**config.mk**
```make
export PLATFORM = ihp-sg13g2
export DESIGN_NAME = vram_arbiter
export DESIGN_NICKNAME = d
export VERILOG_FILES = /design/src/rtl/vram_arbiter.sv
export SDC_FILE = /design/constraint.sdc
export NUM_CORES = 1
export LEC_CHECK = 0
export ABC_AREA = 0
export BUFFER_PORTS_ARGS = -buffer_cell sg13g2_buf_4
export CAP_MARGIN = 30
export CORE_MARGIN = 20
export CORE_UTILIZATION = 47
export CTS_CLUSTER_SIZE = 6
export DETAILED_ROUTE_END_ITERATION = 10
export PLACE_DENSITY = 0.81
export SYNTH_ARGS = -nofsm -noshare
export SYNTH_HDL_FRONTEND = slang
export SYNTH_SLANG_ARGS = --single-unit
```
**constraint.sdc**
```tcl
create_clock -name clk -period 1.8 [get_ports clk]
set_input_delay 0.45 -clock clk [delete_from_list [all_inputs] [get_ports clk]]
set_output_delay 0.45 -clock clk [all_outputs]
set_load 0.03 [all_outputs]
```
**src/rtl/vram_arbiter.sv**
```systemverilog
// vram_arbiter: shares one single-port synchronous video RAM between the
// display fetch engine (absolute priority, fixed latency) and the CPU bus
// (req/ack handshake, served on every cycle the display leaves free).
//
// Ports:
//   clk, reset                        video clock, async active-high reset
//   vid_rd, vid_addr                  display read strobe and address
//   vid_valid, vid_data               display read result, 2 edges after issue
//   cpu_req, cpu_we, cpu_addr,        CPU request, held until cpu_ack
//   cpu_wdata
//   cpu_ack, cpu_rdata, cpu_busy      CPU completion pulse, read data, busy flag
//   mem_addr, mem_we, mem_wdata       registered memory controls
//   mem_rdata                         memory read data (1-cycle latency)
//   cpu_wait_cnt, cpu_starved,        CPU wait counter and sticky starvation
//   starve_clr                        flag, built only with VRAM_ARB_STARVE_EN
module vram_arbiter #(
    parameter int ADDR_W   = 11,
    parameter int DATA_W   = 8,
    parameter int WAIT_W   = 8,
    parameter int MAX_WAIT = 200
) (
    input  logic              clk,
    input  logic              reset,
    input  logic              vid_rd,
    input  logic [ADDR_W-1:0] vid_addr,
    output logic              vid_valid,
    output logic [DATA_W-1:0] vid_data,
    input  logic              cpu_req,
    input  logic              cpu_we,
    input  logic [ADDR_W-1:0] cpu_addr,
    input  logic [DATA_W-1:0] cpu_wdata,
    output logic              cpu_ack,
    output logic [DATA_W-1:0] cpu_rdata,
    output logic              cpu_busy,
    output logic [ADDR_W-1:0] mem_addr,
    output logic              mem_we,
    output logic [DATA_W-1:0] mem_wdata,
    input  logic [DATA_W-1:0] mem_rdata,
    output logic [WAIT_W-1:0] cpu_wait_cnt,
    output logic              cpu_starved,
    input  logic              starve_clr
);
    typedef enum logic [1:0] {NONE, VID, CPU} tag_t;
    tag_t tag1, tag2;
    logic wr2;
    logic grant;
    // The display always wins; only one CPU access may be in flight.
    assign grant = !vid_rd && cpu_req && !cpu_busy;
    always_ff @(posedge clk or posedge reset) begin
        if (reset) begin
            tag1      <= NONE;
            tag2      <= NONE;
            wr2       <= 1'b0;
            mem_addr  <= '0;
            mem_we    <= 1'b0;
            mem_wdata <= '0;
            vid_valid <= 1'b0;
            vid_data  <= '0;
            cpu_ack   <= 1'b0;
            cpu_rdata <= '0;
            cpu_busy  <= 1'b0;
        end else begin
            tag1   <= vid_rd ? VID : grant ? CPU : NONE;
            tag2   <= tag1;
            // mem_we of the stage-1 access tells stage 2 whether it was a write
            wr2    <= mem_we;
            mem_we <= grant && cpu_we;
            if (vid_rd || grant) mem_addr <= vid_rd ? vid_addr : cpu_addr;
            if (grant) mem_wdata <= cpu_wdata;
            vid_valid <= tag2 == VID;
            if (tag2 == VID) vid_data <= mem_rdata;
            cpu_ack <= tag2 == CPU;
            if (tag2 == CPU && !wr2) cpu_rdata <= mem_rdata;
            // grant is blocked while busy, so set and clear never coincide
            if (grant) cpu_busy <= 1'b1;
            else if (tag2 == CPU) cpu_busy <= 1'b0;
        end
    end
`ifdef VRAM_ARB_STARVE_EN
    logic [WAIT_W-1:0] wait_nxt;
    logic              starve_set;
    always_comb begin
        wait_nxt   = grant ? '0
                   : (cpu_req && !cpu_busy && !(&cpu_wait_cnt)) ? cpu_wait_cnt + 1'b1
                   : cpu_wait_cnt;
        // flag only on the transition into MAX_WAIT so a clear is not undone
        // while the counter sits at the threshold
        starve_set = wait_nxt == WAIT_W'(MAX_WAIT) && cpu_wait_cnt != WAIT_W'(MAX_WAIT);
    end
    always_ff @(posedge clk or posedge reset) begin
        if (reset) begin
            cpu_wait_cnt <= '0;
            cpu_starved  <= 1'b0;
        end else begin
            cpu_wait_cnt <= wait_nxt;
            cpu_starved  <= starve_set ? 1'b1 : starve_clr ? 1'b0 : cpu_starved;
        end
    end
`else
    logic unused_starve_clr;
    assign unused_starve_clr = starve_clr;
    assign cpu_wait_cnt      = '0;
    assign cpu_starved       = 1'b0;
`endif
endmodule

```
* Word-level counts from Yosys, hierarchy flattened
Index checks and enable logic that the tools add are counted.
** Operators by class
- Equal/unequal tests :: 2
- Muxes and demuxes :: 5
- Reductions and logical operators :: 9
** Operators by type and width (count)
- $mux 11 :: 1
- $logic_and 1x1->1 :: 4
- $mux 2 :: 2
- $logic_not 1->1 :: 3
- $eq 2x1->1 const B :: 1
- $eq 2x2->1 const B :: 1
- $mux 1 :: 2
- $reduce_bool 2->1 :: 1
- $logic_or 1x1->1 :: 1
** Storage, ports and cells
- Register bits after elaboration :: 44
- Output and inout bits :: 48

* Depth between registers and ports, before layout
Gate-level depths: netlist of the first run.
- Word-level depth :: 5
- Mapped depth :: 4

* Least setup slack after synthesis of the first run
Ideal clock, no wire load.
- Path kind :: input-to-reg
- Start point :: input port cpu_req
- End point :: register mem_addr[0]
- Data arrival time :: 0.928 ns
- Required time :: 1.678 ns
- Setup slack :: 0.750 ns
- Cell stages on the path :: 4
- Buffers on the path :: 1
- Path through :: nor2b_2 > buf_8 > mux2_1 > mux2_1
** On the way
- Cells in the longest elaborated chain, start to end :: 3
** RTL lines
- start, declared :: RTL line 28 : input logic cpu_req,
- $logic_and 1x1->1 (2 in a row) :: RTL line 48 : assign grant = !vid_rd && cpu_req && !cpu_busy;
- $logic_or 1x1->1 :: RTL line 68 : if (vid_rd || grant) mem_addr <= vid_rd ? vid_addr : cpu_addr;
- end signal, assigned :: RTL line 68
- end, declared :: RTL line 35 : output logic [ADDR_W-1:0] mem_addr,
No other way between the ends.
A chain may end at the register's enable or synchronous reset.

* Worst setup path after layout of the first run
- Start point :: input port cpu_req
- End point :: register mem_addr[1]
Same word-level chain as after synthesis.

==> impl_metrics.csv, run 1 <==
group,metric,value,unit
routing,drc,0,
timing,min_period_over_period,0.630,
global_routing,grt_max_degree,9,
cts,cts_resized,0,
floorplanning,die_x,123,µm
power,p_per_area,681,nW/µm²
global_routing,gr-total-overflow,0,
setup_path,cp.required,1.90,ns
hold_path,worstHoldPathCells,0,
floorplanning,ios,92,
place,dp_hpwl,5.48,mm
cts,cts_tree,"built",
global_routing,track_usage,0.0618,
timing,relSlewSlack,0.899,
global_routing,grt_pass1_wl,9.93,mm
setup_path,setup.worst_path.start_class,"input port",
yosys,ys_seq_area_frac,0.669,
cts,cts.hold.buffers_added,0,
run_status,outcome,"completed",
yosys,ys_ff_latch,44,
global_routing,grt_pass1_vias,1307,
setup_path,r2r_cells,4,
setup_path,worst-path-max-fanout,8,
yosys,synth_area_per_cell,28.0,µm²
routing,wire_per_inst,30.8,µm
global_routing,antenna_found_initial,0,
timing,setup_tns,0,ns
timing,fmax,882,MHz
timing,fin_ws,0.666,ns
floorplanning,taps,0,
finish,drive_gt1_frac,0.444,
finish,multiInputGateArea,920,µm²
place,place.gp.congestion,0.625,
setup_path,path_common_cell,"mux2_1",
finish,diodes,0,
hold_path,hold_end,"tag2[0]",
setup_path,path_class,"input port to flip-flop",
cts,h-tree-depth,3,
finish,area_delta_synth_final,41.6,%
yosys,yosysWarnings,1,
finish,finish.instance_area,4570,µm²
routing,drt_iter0_drc,32,
timing,slew_violations,0,
cts,post-cts-setup-buffers,0,
routing,vias_per_cell,5.21,
setup_path,slowest_delay,0.25,ns
timing,skew,0.00445,ns
power,p_leak,170,nW
cts,clockBufferDepth,2,
setup_path,crit_slowest_cell,"buf_1",
cts,ctsRootBufferMaster,"buf_4",
yosys,yosys.cell_types.count,15,
routing,ant_nets,0,
cts,numCtsBuffers,9,
timing,tightest_slew,0.253,ns
routing,vias,1114,
place,port_buffers,81,
finish,final_core_util,0.697,
timing,rsz0062_at_grt,"no",
setup_path,r2r-end,"mem_addr[1]",
place,placed_cell_area,4410,µm²
setup_path,path_cells,"buf_4 > nor2b_2 > buf_1 > mux2_1 > mux2_1",
hold_path,min_path_type,"flip-flop to flip-flop",
timing,period_needed,1.13,ns
floorplanning,die_h,123,µm
timing,holdWs,0.196,ns
setup_path,worst-endpoint-arrival,1.24,ns
yosys,synth_area,3220,µm²
cts,cts_sinks,44,
timing,drv_fanout,0,
job,maxCapViolations,0,
cts,worstSkewPairLatency,0.22,ns
power,ir_drop,9.58,mV
timing,finalSetupViolations,0,
finish,nets,256,
setup_path,r2r_setup_slack,0.77,ns
timing,finalHoldViolations,0,
cts,clkTransAtPathRegs,0.04,ns
routing,firstDrtPassIters,4,
floorplanning,initial_utilization,0.492,
floorplanning,die_area,15100,µm²
hold_path,min_from,"tag1[0]",
routing,drt_wl_total,6.59,mm
finish,n_fill_cell,266,
place,pre_cts_ws,0.428,ns
setup_path,r2r_start,"cpu_busy",
yosys,netlist_instances,115,
floorplanning,row_count,21,
floorplanning,coreArea,6550,µm²
setup_path,crit_path_end_kind,"flip-flop",
finish,regArea,2160,µm²
[registers in the layout (all words and copies together), names as in the netlist]
register,count
cpu_ack,1
cpu_busy,1
cpu_rdata,8
mem_addr,11
mem_wdata,8
mem_we,1
tag1,2
tag2,2
vid_data,8
vid_valid,1
wr2,1
[per-stage QoR]
step	total power, mW	cells
detailed placement	2.74	201
global placement	2.72	201
floorplan	2.30	123
finish	3.11	214
CTS	3.14	214
global route	3.22	214
[Yosys cell counts]
| cell | n | share of area |
|---|---|---|
| nand2b_2 | 1 | 0.0045 |
| nor2_2 | 1 | 0.0034 |
| inv_1 | 4 | 0.0068 |
| a21o_1 | 1 | 0.0039 |
| nor2b_2 | 1 | 0.0039 |
| dfrbpq_1 | 44 | 0.67 |
| buf_1 | 10 | 0.023 |
| nor3_2 | 1 | 0.0051 |
| mux2_1 | 46 | 0.26 |
| buf_8 | 1 | 0.0073 |
| nand2b_1 | 1 | 0.0028 |
| buf_4 | 1 | 0.0045 |
| and2_1 | 1 | 0.0028 |
| buf_2 | 1 | 0.0028 |
| tielo | 1 | 0.0023 |
[layout make-up]
class | count | share of cell area
tie | 9 | 0.0143
clock buffer | 9 | 0.0286
timing repair buffer | 91 | 0.274
sequential | 44 | 0.472
clock inverter | 4 | 0.00477
multi-input combinational | 53 | 0.202
inverter | 4 | 0.00477
[power by group]
part / switching [mW] / total, mW / internal (mW)
combinational: 0.443 / 0.930 / 0.487
sequential: 0.105 / 1.78 / 1.68
clock: 0.205 / 0.395 / 0.190
[cells in the final DEF, fill, tap and decap left out, drive strengths merged]
| cell | instances |
|---|---|
| a21o | 1 |
| and2 | 1 |
| buf | 100 |
| dfrbpq | 44 |
| inv | 8 |
| mux2 | 46 |
| nand2b | 2 |
| nor2 | 1 |
| nor2b | 1 |
| nor3 | 1 |
| tielo | 9 |
[logic make-up after synthesis]
kind of cell           count (synthesis)  share of synthesized area
muxes                                 46                      0.259
DFF                                   44                      0.669
buffers and inverters                 17                     0.0439
and+or+nand+nor                        6                     0.0225
AOI/OAI and AO/OA                      1                    0.00394
other                                  1                    0.00225
[critical path: cells and delay by family]
family	cells	cell delay (ns)
buf+inv	2	0.32
simple gates	1	0.15
mux	2	0.33
[metal layers]
| layer | vias to the layer above | wire (µm) | share of wire | global-route usage |
|---|---|---|---|---|
| Metal3 | 4 | 3060 | 0.46 | 0.0992 |
| Metal5 | - | 0 | 0 | 0 |
| Metal2 | 504 | 3510 | 0.53 | 0.155 |
| Metal4 | 0 | 21 | 0.0032 | 0 |
| Metal1 | 606 | - | - | - |
[worst max path at each step]
stage	from	endpoint	cells past startpoint
global route	cpu_req	mem_addr[1]	5
finish	cpu_req	mem_addr[1]	5
CTS	cpu_req	mem_addr[4]	5
floorplan	reset	cpu_ack	1
detailed placement	cpu_req	mem_addr[9]	5
global placement	cpu_req	mem_addr[2]	5
(Power assumes the default switching activity.)
==> run 2, diff against run 1 <==
- CORE_UTILIZATION: 47 -> 42
- PLACE_DENSITY: 0.81 -> 0.76
- clock period: 1.8 -> 1 ns (I/O delays scaled with it)
==> run 2 against run 1 <==
Net effect: sequential power grew 80%; hold slack got worse by 0.056 ns; total power rose by 82%; final area rose by 2.1%; critical path type is now flip-flop to output port; combinational power rose by 86%; clock skew down 0.0014 ns; largest cell class unchanged; global-route usage fell by 0.18 points.
==> impl_metrics.csv, run 2 (synthesis results as in run 1) <==
group,metric,value,unit
run_status,outcome,"completed",
power,power,5.67,mW
floorplanning,die_x,128,µm
floorplanning,coreArea,7260,µm²
floorplanning,die_area,16300,µm²
timing,rsz0062_at_grt,"no",
global_routing,grt_pass1_wl,10.2,mm
floorplanning,taps,0,
timing,finalHoldViolations,0,
routing,vias_per_cell,5.10,
floorplanning,die_h,128,µm
setup_path,slowest_delay,0.23,ns
place,place_inst,203,
routing,ant_nets,0,
routing,wire_per_inst,32.3,µm
cts,clockBufferDepth,2,
timing,period_needed,0.841,ns
timing,holdWs,0.140,ns
setup_path,worst-path-max-fanout,4,
setup_path,path_class,"flip-flop to output port",
global_routing,grt_pass1_vias,1281,
timing,skew,0.00304,ns
routing,firstDrtPassIters,4,
cts,worstSkewPairLatency,0.22,ns
cts,cts.hold.buffers_added,0,
power,ir_drop,8.07,mV
routing,wl_metal2,3.70,mm
finish,largest_reg_flops,11,
routing,vias,1101,
setup_path,critPathTopFamily,"flip-flops",
global_routing,track_usage,0.0600,
timing,tightest_slew,0.235,ns
floorplanning,row_count,22,
finish,drive_gt1_frac,0.468,
job,maxCapViolations,0,
hold_path,min_path_type,"input port to flip-flop",
timing,relSlewSlack,0.906,
setup_path,setup.worst_path.start_class,"flip-flop",
cts,cts_sinks,44,
cts,cts_resized,0,
routing,wl_metal4,36,µm
floorplanning,initial_utilization,0.444,
cts,ctsRootBufferMaster,"buf_4",
global_routing,antenna_found_initial,0,
finish,nets,258,
power,p_leak,206,nW
setup_path,worst-endpoint-arrival,0.59,ns
cts,clkTransAtPathRegs,0.04,ns
timing,drv_fanout,0,
setup_path,cp.required,0.75,ns
place,place.gp.congestion,0.578,
setup_path,crit_slowest_cell,"dfrbpq_1",
routing,drt_iter0_drc,48,
finish,finish.instance_area,4660,µm²
timing,fmax,1190,MHz
timing,setup_tns,0,ns
routing,drt_wl_total,6.97,mm
place,placed_cell_area,4510,µm²
power,p_per_area,1220,nW/µm²
finish,area_delta_synth_final,44.5,%
finish,regMostFlops,"mem_addr",
finish,final_cell_mix,"buf_4, mux2_1, dfrbpq_1",
setup_path,crit_path_end_kind,"output port",
setup_path,path_cells,"buf_4",
cts,h-tree-depth,3,
global_routing,grt_max_degree,9,
routing,wl_metal3,3.23,mm
finish,fin_cells,216,
cts,post-cts-setup-buffers,0,
floorplanning,ios,92,
finish,n_fill_cell,341,
place,dp_hpwl,5.82,mm
timing,finalSetupViolations,0,
setup_path,path_buf_inv,1,
global_routing,gr-total-overflow,0,
place,port_buffers,81,
timing,min_period_over_period,0.841,
cts,numCtsBuffers,9,
routing,drc,0,
finish,diodes,0,
cts,cts_tree,"built",
timing,slew_violations,0,
finish,final_common_cell,"buf_4",
## run 2: report_power, final
part	switching (mW)	internal (mW)	total, mW
clock network	0.379	0.342	0.721
registers	0.190	3.02	3.21
logic	0.808	0.924	1.73
total	1.38	4.29	5.67
## run 2: final timing paths
check                           slack, ns           end  cells past startpoint  startpoint
min in group asynchronous            0.29   vid_data[1]                      2       reset
worst min register to register       0.20       tag2[0]                      0     tag1[0]
worst max-delay path                 0.16      cpu_busy                      1    cpu_busy
worst max register to register       0.16  cpu_rdata[5]                      3     tag2[0]
worst min-delay path                 0.14       tag1[0]                      1      vid_rd
max in group asynchronous            0.41   vid_data[7]                      3       reset
## run 2: worst reg2reg max path, stage by stage, from the launching register on
cell      delay, ns
dfrbpq_1       0.18
nand2b_2       0.12
nor2_2         0.21
mux2_1         0.22
## run 2: layout make-up
| type | instances | area [µm²] | area share |
|---|---|---|---|
| repair buffers | 93 | 1340 | 0.288 |
| clock inverters | 4 | 21.8 | 0.00467 |
| tie cells | 9 | 65.3 | 0.0140 |
| multi-input cells | 53 | 920 | 0.197 |
| clock buffers | 9 | 131 | 0.0280 |
| flip-flops and latches | 44 | 2160 | 0.463 |
| inverters | 4 | 23.6 | 0.00506 |
## run 2: per-layer routing
layer   vias to the layer above  track usage  share of wire
Metal1                      612            -              -
Metal2                      484        0.153           0.53
Metal3                        5       0.0940           0.46
Metal4                        0            0         0.0052
Metal5                        -            0              0
## run 2: through the flow
| stage | setup WS (ns) | utilization |
|---|---|---|
| 2_1_floorplan | 0.150 | - |
| 4_1_cts | 0.146 | 0.641 |
| 3_5_place_dp | 0.0224 | 0.620 |
| 3_3_place_gp | 0.0423 | 0.620 |
| 5_1_grt | 0.0860 | 0.641 |
| 6_report | 0.159 | 0.641 |
